## config.mk

```make
export PLATFORM = ihp-sg13g2
export DESIGN_NAME = beep_seq
export DESIGN_NICKNAME = d
export VERILOG_FILES = /design/src/rtl/beep_pkg.sv /design/src/rtl/beep_ms_tick.sv /design/src/rtl/beep_seq.sv
export SDC_FILE = /design/constraint.sdc
export NUM_CORES = 1
export LEC_CHECK = 0
export BUFFER_PORTS_ARGS = -buffer_cell sg13g2_buf_2
export CAP_MARGIN = 40
export CORE_ASPECT_RATIO = 0.75
export CORE_MARGIN = 22
export CORE_UTILIZATION = 35
export CTS_CLUSTER_DIAMETER = 120
export DETAILED_ROUTE_END_ITERATION = 8
export PLACE_DENSITY = 0.61
export SETUP_SLACK_MARGIN = 0.4
export SYNTH_ARGS = -nofsm -noshare
export SYNTH_HDL_FRONTEND = slang
export SYNTH_SLANG_ARGS = --single-unit
```

## constraint.sdc

```tcl
create_clock -name clk -period 1.98 [get_ports clk]
set_clock_uncertainty 0.15 [all_clocks]
set_input_delay 0.099 -clock clk [delete_from_list [all_inputs] [get_ports clk]]
set_output_delay 0.099 -clock clk [all_outputs]
set_load 0.01 [all_outputs]
```

## src/rtl/beep_pkg.sv

```systemverilog
// Shared types and helpers for the beep sequencer: FSM state encoding,
// ms prescaler divisor and the on-time clamp.
package beep_pkg;

    typedef enum logic [1:0] {
        IDLE = 2'd0,
        ON   = 2'd1,
        OFF  = 2'd2
    } state_t;

    function automatic int unsigned ms_div(input int unsigned clk_hz);
        return clk_hz / 1000;
    endfunction

    // A zero on-time would never let ON finish, so it is stretched to 1 ms.
    function automatic int unsigned on_clamp(input int unsigned ms);
        return (ms == 0) ? 1 : ms;
    endfunction

endpackage

```

## src/rtl/beep_ms_tick.sv

```systemverilog
// Millisecond prescaler: counts 0..CLK_HZ/1000-1 and flags the terminal
// value; a synchronous clear restarts the count so durations align to it.
module beep_ms_tick
    import beep_pkg::*;
#(
    parameter int unsigned CLK_HZ = 48000000
) (
    input  logic clk,
    input  logic rst_n,
    input  logic clr,
    output logic tick
);

    localparam int unsigned DIV = ms_div(CLK_HZ);
    localparam int unsigned PW  = (DIV > 1) ? $clog2(DIV) : 1;
    localparam logic [PW-1:0] LAST = PW'(DIV - 1);

    logic [PW-1:0] cnt;

    always_ff @(posedge clk or negedge rst_n) begin
        if (!rst_n) begin
            cnt <= '0;
        end else if (clr || cnt == LAST) begin
            cnt <= '0;
        end else begin
            cnt <= cnt + 1'b1;
        end
    end

    assign tick = (cnt == LAST);

endmodule

```

## src/rtl/beep_seq.sv

```systemverilog
// Cadenced square-wave beeper: N beeps (or continuous) with programmable tone,
// on and off times. Define BEEP_WARBLE_EN to drop odd-index beeps one octave.
module beep_seq
    import beep_pkg::*;
#(
    parameter int unsigned CLK_HZ = 48000000,
    parameter int unsigned DIV_W  = 16,
    parameter int unsigned MS_W   = 12,
    parameter int unsigned CNT_W  = 4
) (
    input  logic             clk,
    input  logic             rst_n,
    input  logic             start,
    input  logic             stop,
    input  logic [DIV_W-1:0] half_period,
    input  logic [MS_W-1:0]  on_ms,
    input  logic [MS_W-1:0]  off_ms,
    input  logic [CNT_W-1:0] count,
    output logic             beep,
    output logic             busy,
    output logic             done
);

`ifdef BEEP_WARBLE_EN
    localparam int unsigned TW = DIV_W + 1;
`else
    localparam int unsigned TW = DIV_W;
`endif

    localparam logic [TW-1:0]    TONE_ONE = TW'(1);
    localparam logic [MS_W-1:0]  MS_ONE   = MS_W'(1);
    localparam logic [CNT_W-1:0] CNT_ONE  = CNT_W'(1);

    state_t state, state_nx;

    logic [DIV_W-1:0] hp_l;
    logic [MS_W-1:0]  on_l, off_l, on_lim, ms_cnt;
    logic [CNT_W-1:0] cnt_l, beep_cnt, beep_cnt_nx;
    logic [TW-1:0]    tone_cnt, hp_eff;
    logic             load, enter, on_end, fin, ms_clr, tick, tone_wrap;

    beep_ms_tick #(.CLK_HZ(CLK_HZ)) u_ms_tick (
        .clk   (clk),
        .rst_n (rst_n),
        .clr   (ms_clr),
        .tick  (tick)
    );

`ifdef BEEP_WARBLE_EN
    assign hp_eff = beep_cnt[0] ? {hp_l, 1'b0} : {1'b0, hp_l};
`else
    assign hp_eff = hp_l;
`endif

    assign on_lim      = MS_W'(on_clamp(32'(on_l)));
    assign beep_cnt_nx = beep_cnt + CNT_ONE;
    assign tone_wrap   = (hp_eff != '0) && (tone_cnt == hp_eff - TONE_ONE);
    assign ms_clr      = load | enter;

    always_ff @(posedge clk or negedge rst_n) begin
        if (!rst_n) begin
            state <= IDLE;
        end else begin
            state <= state_nx;
        end
    end

    // stop outranks everything, including a start or a completing beep.
    always_comb begin
        state_nx = state;
        load     = 1'b0;
        enter    = 1'b0;
        on_end   = 1'b0;
        fin      = 1'b0;
        unique case (state)
            IDLE: begin
                if (start && !stop) begin
                    load     = 1'b1;
                    state_nx = ON;
                end
            end
            ON: begin
                if (stop) begin
                    state_nx = IDLE;
                end else if (tick && ms_cnt == on_lim - MS_ONE) begin
                    on_end = 1'b1;
                    if (cnt_l != '0 && beep_cnt_nx == cnt_l) begin
                        fin      = 1'b1;
                        state_nx = IDLE;
                    end else begin
                        enter    = 1'b1;
                        state_nx = (off_l == '0) ? ON : OFF;
                    end
                end
            end
            OFF: begin
                if (stop) begin
                    state_nx = IDLE;
                end else if (tick && ms_cnt == off_l - MS_ONE) begin
                    enter    = 1'b1;
                    state_nx = ON;
                end
            end
            default: state_nx = IDLE;
        endcase
    end

    always_ff @(posedge clk or negedge rst_n) begin
        if (!rst_n) begin
            hp_l     <= '0;
            on_l     <= '0;
            off_l    <= '0;
            cnt_l    <= '0;
            ms_cnt   <= '0;
            tone_cnt <= '0;
            beep_cnt <= '0;
            beep     <= 1'b0;
            busy     <= 1'b0;
            done     <= 1'b0;
        end else begin
            busy <= (state_nx != IDLE);
            done <= fin;

            if (load) begin
                hp_l  <= half_period;
                on_l  <= on_ms;
                off_l <= off_ms;
                cnt_l <= count;
            end

            if (load || enter) begin
                ms_cnt <= '0;
            end else if (state != IDLE && tick) begin
                ms_cnt <= ms_cnt + MS_ONE;
            end

            if (load || enter) begin
                tone_cnt <= '0;
            end else if (state == ON && hp_eff != '0) begin
                tone_cnt <= tone_wrap ? '0 : tone_cnt + TONE_ONE;
            end

            if (load) begin
                beep_cnt <= '0;
            end else if (on_end) begin
                beep_cnt <= beep_cnt_nx;
            end

            // Tone only runs while staying in ON; any exit or re-entry silences it.
            if (state != ON || state_nx != ON || enter) begin
                beep <= 1'b0;
            end else if (tone_wrap) begin
                beep <= ~beep;
            end
        end
    end

endmodule

```

==> qor.yml, run 1 <==
outcome: "complete, but fails checks"
failed_checks: "max-fanout violations, negative setup slack"
numClockSinks: 97
crit_family: "compound AO/OA/AOI/OAI gates"
endpoint_kind: "flip-flop"
start_util: 0.3595
power_density_mw_per_mm2: 434.7
hold_path_class: "reg2reg"
setup_tns_ns: -0.8639
grtUsageTotal: 0.06166
drtIter0Drc: 212
clkLatencyLatePin_ns: 0.31
ys_types: 32
ys_seq_area_frac: 0.4448
grt_first_pass_wirelength_mm: 35.07
die_h_um: 195.3
drv_cap: 0
numCtsBuffers: 17
ir_worst_vdd_uv: 7708
switching_share: 0.2136
dr_total_vias: 5173
placed_cells: 730
fp.dieW_um: 245.7
post_dp_cell_area_sq_mm: 0.01151
cpPeakStageDelay_ns: 0.23
synth_largest_area_cell: "dfrbpq_1"
grt_antenna_before_repair: 0
r2r_start: "off_l[3]"
htreeDepth: 4
drive_above_1_share: 0.2080
whs_path_depth: 1
synth_area_sq_mm: 0.01068
die_area_sq_mm: 0.04799
stdcell_count: 870
ios: 51
tritoncts: "done"
holdPathEnd: "u_ms_tick.cnt[0]"
overflow: 0
clk_pin_slew_worst_paths_ns: 0.03
post-place-ws_ns: -0.06854
multi_input_area_sq_mm: 0.005726
synth_top_area_frac: 0.4448
drv_fanout: 1
postSynthCellCount: 630
drt_wl_total_mm: 22.32
path_buf_inv: 3
timing_worst_setup_path_type: "reg2reg"
arrival_ns: 2.05
maxSlewHeadroom: 0.8981
diodes: 0
slowest_stage: "nor4_2"
firstDrtPassIters: 4
dp_hpwl_mm: 16.52
netlist_top_cells_area: "dfrbpq_1, mux2_1, xnor2_1"
grt_max_degree: 17
p_int_mw: 4.793
port_buffers: 50
gr-usage-metal2: 0.1445
fp-row-count: 39
final_nets: 905
grt.busiest_layer: "Metal2"
min_period_ns: 2.022
drtAntennaViolNets: 0
r2r_slack_ns: -0.04
setup_viol: 42
cp_data_required_time_ns: 2.01
vias_per_cell: 5.946
drc_errors: 0
finalCritPeriodShare: 1.021
seqCellArea_sq_mm: 0.004779
reg2reg_to: "u_ms_tick.cnt[15]"
power.share.clock: 0.306
n_tap_cell: 0
seq_power_share: 0.520
crit_fanout: 7
reg2regPathDepth: 11
wl_per_cell_um: 25.65
fmax_mhz: 494.6
cts.path.max_buffers: 2
setup_ws_ns: -0.04192
fillCellCount: 1729
crit_chain: "nor4_2 > nand4_1 > and4_1 > a21o_1 > a221oi_1 > o21ai_1 > buf_1 > a21o_2 > buf_2 > buf_8 > nor3_2"
use_metal4: 0
synth_fp_nets: 678
syn_avg_cell_area_sq_um: 16.96
grt_pass1_vias: 5432
rsz0062_at_grt: "yes"
worst_pin_slew_ns: 0.2554
cts_root_buffer: "buf_8"
p_leak_nw: 1075
combPwrFrac: 0.174
core_area_sq_mm: 0.02972
finalHoldViolations: 0
final_area_sq_mm: 0.01403
gr-usage-metal3: 0.1061
startpoint_type: "flip-flop"
synth_seq_cells: 97
switchingPower_mw: 1.302
place_congestion: 0.4995
min_from: "u_ms_tick.cnt[0]"
holdWs_ns: 0.1318
final_max_slew_viol_count: 0
area_growth_pct: 31.28
ys_warn_count: 1
-- what timing repair did --
item                       in CTS  in global routing
resized for setup              72                 17
pin swaps                      57                 29
hold buffers                   47                  0
hold endpoints to repair       48                  0
setup endpoints to repair      61                 66
setup buffers                  33                 28
-- metrics by stage --
stage / utilization / power [mW]
final: 0.4719 / 6.097
after global routing: 0.4719 / 6.331
after CTS: 0.4623 / 6.074
after detailed placement: 0.3873 / 4.031
after global placement: 0.3873 / 3.983
after floorplan: - / 3.781
-- power groups by stage --
stage	combinational [mW]	clock [mW]	sequential (mW)
global route	1.16	1.98	3.20
detailed placement	0.851	0	3.18
CTS	1.01	1.90	3.17
floorplan	0.677	0	3.10
global placement	0.816	0	3.17
finish	1.06	1.87	3.17
-- flip-flops by register name, summed over array words and instances (netlist names) --
signal and count:
beep 1, beep_cnt 4, busy 1, cnt_l 4, done 1, hp_eff 16, ms_cnt 12, off_l 12
on_l 12, state 2, tone_cnt 16, u_ms_tick.cnt 16
-- worst max-delay path by stage --
stage	startpoint	endpoint	slack, ns	cells past startpoint
detailed placement	off_l[0]	u_ms_tick.cnt[15]	-0.07	10
finish	off_l[3]	u_ms_tick.cnt[15]	-0.04	11
global route	off_l[3]	tone_cnt[13]	-0.16	10
global placement	off_l[0]	u_ms_tick.cnt[13]	-0.002	10
floorplan	on_l[3]	tone_cnt[11]	0.17	11
CTS	off_l[4]	tone_cnt[13]	0.04	10
-- layer usage --
metal	share of wire	routed length (um)	up-vias
Metal3	0.47	10430	120
Metal4	0.020	453	2
Metal2	0.51	11430	2318
Metal5	0.000045	1	-
Metal1	-	-	2733
-- synth_stat cells --
| cell | instances |
|---|---|
| a21o_1 | 9 |
| a21oi_1 | 12 |
| a221oi_1 | 5 |
| a22oi_1 | 8 |
| and2_1 | 28 |
| and3_1 | 4 |
| and4_1 | 13 |
| buf_1 | 24 |
| buf_2 | 17 |
| buf_4 | 7 |
| buf_8 | 1 |
| dfrbpq_1 | 97 |
| inv_1 | 16 |
| mux2_1 | 54 |
| nand2_1 | 37 |
| nand2b_1 | 17 |
| nand3_1 | 22 |
| nand3b_1 | 5 |
| nand4_1 | 17 |
| nor2_1 | 47 |
| nor2b_1 | 18 |
| nor3_1 | 23 |
| nor3_2 | 2 |
| nor4_1 | 20 |
| nor4_2 | 4 |
| o21ai_1 | 20 |
| or2_1 | 8 |
| or2_2 | 1 |
| or3_1 | 9 |
| or4_1 | 10 |
| xnor2_1 | 48 |
| xor2_1 | 27 |
-- layout by cell type, fill, tap and decap left out, drive strengths merged, types with 20 or more instances in the layout --
cell	count
mux2	54
xor2	27
nand2	37
and2	28
buf	227
xnor2	48
nor2	47
dfrbpq	97
o21ai	20
nand3	22
dlygate4sd3	47
nor4	24
nor3	25
inv	31
-- cells by family (layout without fill, tap and decap cells) --
logic type,count (synthesis),after routing,synth area share
xor gates and xnor gates,75,75,0.1019
AOI/OAI and AO/OA,54,54,0.05279
buffers and inverters,65,305,0.05061
muxes,54,54,0.09171
and+or+nand+nor,285,285,0.2582
DFF,97,97,0.4448
-- final cells by class --
type	instances	share of cell area
clock buffer	17	0.05343
clock inverter	15	0.005821
inverter	16	0.006210
multi-input combinational	468	0.4083
sequential	97	0.3408
timing repair buffer	257	0.1855
(Power assumes the default switching activity.)
==> run 2: changes to the inputs <==
--- a/config.mk
+++ b/config.mk
@@ -5,6 +5,7 @@
 export SDC_FILE = /design/constraint.sdc
 export NUM_CORES = 1
 export LEC_CHECK = 0
+export ABC_AREA = 1
 export BUFFER_PORTS_ARGS = -buffer_cell sg13g2_buf_2
 export CAP_MARGIN = 40
 export CORE_ASPECT_RATIO = 0.75
==> run 2 against run 1 <==
  * The run still ends with max-fanout violations, negative setup slack unresolved
  * Combinational power is 11% lower
  * Area after synthesis is 3.7% lower
  * First-iteration DRC count down 5.7%
  * Worst hold slack got worse by 0.11 ns
  * Die area decreased by 3.0%
  * Flip-flop and latch count did not move
  * Register-to-register slack worse by 0.17 ns
  * Clock-buffer cell count unchanged
  * Final cell count increased by 18%
  * Setup slack worse by 0.17 ns
  * Final area grew 1.7%
  * Critical endpoint is now busy
==> qor.yml, run 2 <==
outcome: "complete, but fails checks"  # unchanged
failed_checks: "max-fanout violations, negative setup slack"  # unchanged
synthFlopType: "dfrbpq_1"  # unchanged
clkLatencyLatePin_ns: 0.30  # was 0.31 ns
htreeDepth: 4  # unchanged
ys_types: 30  # was 32
n_tap_cell: 0  # unchanged
rsz0062_at_grt: "yes"  # unchanged
postSynthCellCount: 727  # was 630
drt_wl_total_mm: 20.14  # was 22.32 mm
area_growth_pct: 38.66  # was 31.28%
drtIter0Drc: 200  # was 212
vias_per_cell: 5.166  # was 5.946
fin_util: 0.4891  # was 0.4719
p_total_mw: 5.846  # was 6.097 mW
netlist_top_cells_area: "dfrbpq_1, nand2_1, nor2_1"  # was dfrbpq_1, mux2_1, xnor2_1
grt_pass1_vias: 5804  # was 5432
fmax_mhz: 456.0  # was 494.6 MHz
grt_max_degree: 17  # unchanged
grt_first_pass_wirelength_mm: 33.36  # was 35.07 mm
drv_fanout: 1  # unchanged
synth_top_area_frac: 0.4621  # was 0.4448
numCtsBuffers: 17  # unchanged
clk_pin_slew_worst_paths_ns: 0.03  # about the same
synth_seq_cells: 97  # unchanged
fp-row-count: 39  # unchanged
drv_cap: 0  # unchanged
holdWs_ns: 0.02228  # was 0.1318 ns
min_period_ns: 2.193  # was 2.022 ns
drtAntennaViolNets: 0  # unchanged
endpoint_kind: "flip-flop"  # unchanged
place_congestion: 0.4845  # was 0.4995
stdcell_count: 1028  # was 870
dr_total_vias: 5311  # was 5173
final_nets: 1063  # was 905
ys_warn_count: 1  # unchanged
crit_fanout: 4  # was 7
fp.dieW_um: 241.9  # was 245.7 um
firstDrtPassIters: 4  # unchanged
worst_pin_slew_ns: 0.2622  # was 0.2554 ns
wl_per_cell_um: 19.59  # was 25.65 um
drc_errors: 0  # unchanged
setup_viol: 48  # was 42
syn_avg_cell_area_sq_um: 14.15  # was 16.96 sq um
ys_seq_area_frac: 0.4621  # was 0.4448
synth_most_common_cell: "nand2_1"  # was dfrbpq_1
die_area_sq_mm: 0.04656  # was 0.04799 sq mm
overflow: 0  # unchanged
setup_tns_ns: -8.934  # was -0.8639 ns
cts_root_buffer: "buf_8"  # unchanged
ios: 51  # unchanged
grt_antenna_before_repair: 0  # unchanged
tritoncts: "done"  # unchanged
finalCritPeriodShare: 1.108  # was 1.021
timing_worst_setup_path_type: "reg2reg"  # unchanged
cts.path.max_buffers: 2  # unchanged
diodes: 0  # unchanged
core_area_sq_mm: 0.02915  # was 0.02972 sq mm
numClockSinks: 97  # unchanged
start_util: 0.3528  # was 0.3595
cp_data_required_time_ns: 1.98  # was 2.01 ns
synth_common_cells: "nand2_1, nor2_1, dfrbpq_1"  # was dfrbpq_1, mux2_1, xnor2_1
final_max_slew_viol_count: 0  # unchanged
startpoint_type: "flip-flop"  # unchanged
hold_path_class: "in2reg"  # was reg2reg
synth_fp_nets: 775  # was 678
finalHoldViolations: 0  # unchanged
placed_cells: 913  # was 730
final_common_cell: "buf_1"  # unchanged
arrival_ns: 2.19  # was 2.05 ns
setup_ws_ns: -0.2130  # was -0.04192 ns
final_cell_mix: "buf_1, nand2_1, dfrbpq_1"  # was buf_1, dfrbpq_1, buf_2
ir_worst_vdd_uv: 21320  # was 7708 uV
power_density_mw_per_mm2: 410.0  # was 434.7 mW/mm^2
dp_hpwl_mm: 15.28  # was 16.52 mm
die_h_um: 192.5  # was 195.3 um
p_leak_nw: 1018  # was 1075 nW
synth_largest_area_cell: "dfrbpq_1"  # unchanged
grtUsageTotal: 0.06082  # was 0.06166
port_buffers: 50  # unchanged
synth_area_sq_mm: 0.01028  # was 0.01068 sq mm
drive_above_1_share: 0.1839  # was 0.2080
maxSlewHeadroom: 0.8954  # was 0.8981
[run 2: changes by cell type after synthesis, sizes merged, moves of 13 or more]
cell and change:
nor4 -21, nand3 +48, nand2 +130, o21ai -13, and2 -23, buf -29
nand2b -13, inv +59, a21oi +27, xor2 -16, and4 -13, nor2 +64
mux2 -41
[run 2: area by class of cell]
cell class | count | area (sq um)
Fill cell | 1752 | 14890
Timing Repair Buffer | 289 | 3023
Multi-Input combinational cell | 535 | 5222
Inverter | 75 | 422.8
Clock buffer | 17 | 749.3
Clock inverter | 15 | 81.65
Sequential cell | 97 | 4761
[run 2: where the power goes]
part	switching, mW	internal (mW)	total (mW)
registers	0.0995	2.95	3.05
clock network	0.622	1.23	1.86
logic	0.455	0.485	0.940
total	1.18	4.67	5.85
[run 2: repair_timing]
action | in CTS | in global routing
hold buffers | 46 | 0
setup buffers | 19 | 18
gates resized for setup | 37 | 26
hold endpoints to repair | 48 | 0
setup endpoints to repair | 55 | 57
gates cloned | 0 | 0
pin swaps | 17 | 16
[run 2: logic make-up after synthesis]
group                  synth area share
AND/OR/NAND/NOR                  0.3402
multiplexers                    0.02294
AO/OA/AOI/OAI                   0.04181
XOR/XNOR                        0.07198
flip-flops                       0.4621
buffers and inverters           0.06104
[run 2: final timing paths]
check,from,end,slack (ns),cells past startpoint
hold reg to reg,hp_eff[9],hp_eff[9],0.15,2
max in group asynchronous,rst_n,cnt_l[2],0.80,5
setup / recovery,off_l[0],busy,-0.21,18
hold / removal,stop,beep,0.02,5
min in group asynchronous,rst_n,u_ms_tick.cnt[0],0.27,2
setup reg to reg,off_l[0],busy,-0.21,18
[run 2: layer usage]
layer	routed length [um]	global-route usage
Metal4	372	0
Metal2	10100	0.1408
Metal5	0	0
Metal3	9660	0.1062
[run 2: stage by stage]
step | cell area, sq um | setup WS (ns)
after global routing | 14260 | -0.3816
after floorplan | 10400 | 0.04944
after global placement | 11930 | -0.1456
final | 14260 | -0.2130
after CTS | 13960 | -0.1637
after detailed placement | 11930 | -0.1804
[run 2: critical path, cell delays in order, from the launching register on]
cell and delay, ns:
dfrbpq_2 0.18, nor3_2 0.13, nand3_1 0.10, buf_4 0.10
nor2_2 0.10, nand3_1 0.12, buf_1 0.10, nand3_1 0.04
nand2_1 0.06, nor2_1 0.06, nand2_1 0.05, nor2b_1 0.08
nand3_1 0.12, buf_1 0.10, buf_1 0.07, buf_1 0.07
buf_1 0.07, o21ai_1 0.13, nand3_1 0.17
==> run 3: changes to the inputs <==
--- a/config.mk
+++ b/config.mk
@@ -13,6 +13,7 @@
 export CORE_UTILIZATION = 35
 export CTS_CLUSTER_DIAMETER = 120
 export DETAILED_ROUTE_END_ITERATION = 8
+export MAX_ROUTING_LAYER = Metal4
 export PLACE_DENSITY = 0.61
 export SETUP_SLACK_MARGIN = 0.4
 export SYNTH_ARGS = -nofsm -noshare
==> run 3 against run 2 <==
  * Worst hold slack worse by 0.0067 ns
  * Non-clock buffer count is the same
  * Global-route usage grew 2.4 points
  * Sequential share of layout area barely moved
  * Critical path depth grew 2
  * Die area is the same
  * Power barely moved
  * The run still ends with max-fanout violations, negative setup slack unresolved
  * Maximum frequency decreased by 0.14%
  * Clock-buffer cell count is the same
  * Final cell count is the same
==> qor.yml, run 3 (synthesized netlist as in run 2, its figures left out) <==
htreeDepth: 4  # unchanged
crit_top_cell: "nand3_1"
arrival_ns: 2.23  # was 2.19 ns
clkLatencyLatePin_ns: 0.31  # was 0.30 ns
combPwrFrac: 0.161  # about the same
start_util: 0.3528  # unchanged
holdPathEnd: "beep"  # unchanged
grtUsageTotal: 0.08458  # was 0.06082
path_buf_inv: 6  # unchanged
dr.max_layer_used: "Metal4"  # unchanged
firstDrtPassIters: 4  # unchanged
seq_power_share: 0.521  # was 0.522
drv_fanout: 1  # unchanged
crit_chain: "nor3_2 > nand3_1 > buf_4 > nor2_2 > nand3_1 > buf_1 > nand3_1 > nand2_1 > nor2_1 > nand2_1 > nor2b_1 > nand3_1 > nor3_2 > nor2_2 > buf_1 > buf_1 > nand3_1 > buf_4 > buf_16 > nor3_2"  # was nor3_2 > nand3_1 > buf_4 > nor2_2 > nand3_1 > buf_1 > nand3_1 > nand2_1 > nor2_1 > nand2_1 > nor2b_1 > nand3_1 > buf_1 > buf_1 > buf_1 > buf_1 > o21ai_1 > nand3_1
outcome: "complete, but fails checks"  # unchanged
cts.path.max_buffers: 2  # unchanged
diodes: 0  # unchanged
numClockSinks: 97  # unchanged
fmax_mhz: 455.4  # was 456.0 MHz
ir_worst_vdd_uv: 21470  # was 21320 uV
maxSlewHeadroom: 0.8892  # was 0.8954
area_growth_pct: 38.62  # was 38.66%
p_total_mw: 5.852  # was 5.846 mW
drive_above_1_share: 0.1829  # was 0.1839
final_max_slew_viol_count: 0  # unchanged
dp_hpwl_mm: 15.28  # unchanged
slowest_stage: "dfrbpq_2"  # unchanged
r2r_start: "off_l[0]"  # unchanged
setup_viol: 48  # unchanged
timing_worst_setup_path_type: "reg2reg"  # unchanged
wirelength_metal2_mm: 10.43  # was 10.10 mm
final_nets: 1063  # unchanged
startpoint_type: "flip-flop"  # unchanged
hold_path_class: "in2reg"  # unchanged
drv_cap: 0  # unchanged
r2r_slack_ns: -0.22  # was -0.21 ns
p_leak_nw: 1018  # about the same
wl_metal4_um: 207  # was 372 um
metal3_length_mm: 9.616  # was 9.660 mm
clk_pin_slew_worst_paths_ns: 0.03  # about the same
setup_ws_ns: -0.2161  # was -0.2130 ns
drt_wl_total_mm: 20.26  # was 20.14 mm
numCtsBuffers: 17  # unchanged
wl_per_cell_um: 19.71  # was 19.59 um
die_area_sq_mm: 0.04656  # unchanged
drtIter0Drc: 199  # was 200
dr_total_vias: 5311  # unchanged
grt_max_degree: 17  # unchanged
reg2regPathDepth: 20  # was 18
ios: 51  # unchanged
port_buffers: 50  # unchanged
holdWs_ns: 0.01556  # was 0.02228 ns
finalCritPeriodShare: 1.109  # was 1.108
switchingPower_mw: 1.182  # was 1.176 mW
place_congestion: 0.5980  # was 0.4845
cpPeakStageDelay_ns: 0.18  # about the same
overflow: 0  # unchanged
fp-row-count: 39  # unchanged
power_density_mw_per_mm2: 410.5  # was 410.0 mW/mm^2
crit_family: "simple AND/OR/NAND/NOR gates"  # unchanged
placed_cells: 913  # unchanged
core_area_sq_mm: 0.02915  # unchanged
finalHoldViolations: 0  # unchanged
p_int_mw: 4.669  # about the same
crit_fanout: 8  # was 4
cp-startpoint: "off_l[0]"  # unchanged
min_period_ns: 2.196  # was 2.193 ns
tritoncts: "done"  # unchanged
power.share.clock: 0.318  # was 0.317
grt_first_pass_wirelength_mm: 33.44  # was 33.36 mm
whs_path_depth: 5  # unchanged
endpoint_kind: "flip-flop"  # unchanged
setup_tns_ns: -9.135  # was -8.934 ns
die_h_um: 192.5  # unchanged
fp.dieW_um: 241.9  # unchanged
drc_errors: 0  # unchanged
min_from: "stop"  # unchanged
rsz0062_at_grt: "yes"  # unchanged
vias_per_cell: 5.166  # unchanged
switching_share: 0.2020  # was 0.2012
final_cell_mix: "buf_1, nand2_1, dfrbpq_1"  # unchanged
grt_antenna_before_repair: 0  # unchanged
grt_pass1_vias: 5831  # was 5804
cp_data_required_time_ns: 2.02  # was 1.98 ns
stdcell_count: 1028  # unchanged
cts_root_buffer: "buf_8"  # unchanged
n_tap_cell: 0  # unchanged
final_common_cell: "buf_1"  # unchanged
drtAntennaViolNets: 0  # unchanged
failed_checks: "max-fanout violations, negative setup slack"  # unchanged
reg2reg_to: "u_ms_tick.cnt[5]"  # was busy
worst_pin_slew_ns: 0.2778  # was 0.2622 ns
==> run 3: routing by layer <==
layer   vias up  global-route usage
Metal2     2268              0.1417
Metal3       54              0.1057
Metal1     2989                   -
Metal5        -                   -
Metal4        0                   0
==> run 3: through the flow <==
| stage | instance area [sq um] | worst slack (ns) | utilization |
|---|---|---|---|
| 2_1_floorplan | 10400 | 0.04944 | - |
| 3_3_place_gp | 11930 | -0.1456 | 0.4093 |
| 3_5_place_dp | 11930 | -0.1804 | 0.4093 |
| 4_1_cts | 13960 | -0.1637 | 0.4789 |
| 5_1_grt | 14260 | -0.3797 | 0.4890 |
| 6_report | 14260 | -0.2161 | 0.4890 |
==> run 3: worst reg2reg max path, delay by kind of cell, from the launching register on <==
family                 cells  stage delay, ns
AND/OR/NAND/NOR           14            1.18
buffers and inverters      6            0.56
flip-flops                 1            0.18
==> run 3: what timing repair did <==
item,4_1_cts,5_1_grt
pin swaps,17,18
gates cloned,0,0
setup buffers,19,18
endpoints found under the setup margin,55,57
hold buffers,46,0
resized for setup,37,25
hold endpoints to repair,48,0
==> run 3: area by class of cell <==
class	instances	area [sq um]
repair buffers	289	3023
multi-input cells	535	5218
fillers	1753	14900
clock inverters	15	81.65
flip-flops and latches	97	4761
clock buffers	17	749.3
inverters	75	422.8
==> run 3: worst max path at each step <==
stage,end,slack (ns),cells after the start
floorplan,tone_cnt[10],0.05,18
global placement,tone_cnt[10],-0.15,16
detailed placement,tone_cnt[14],-0.18,16
CTS,tone_cnt[14],-0.16,18
global route,busy,-0.38,18
finish,u_ms_tick.cnt[5],-0.22,20
==> run 3: power groups by stage <==
stage / logic, mW / clock network [mW] / registers, mW
6_report: 0.943 / 1.86 / 3.05
4_1_cts: 0.915 / 1.90 / 3.05
3_5_place_dp: 0.809 / 0 / 3.07
2_1_floorplan: 0.502 / 0 / 3.07
5_1_grt: 1.06 / 1.97 / 3.07
3_3_place_gp: 0.799 / 0 / 3.07
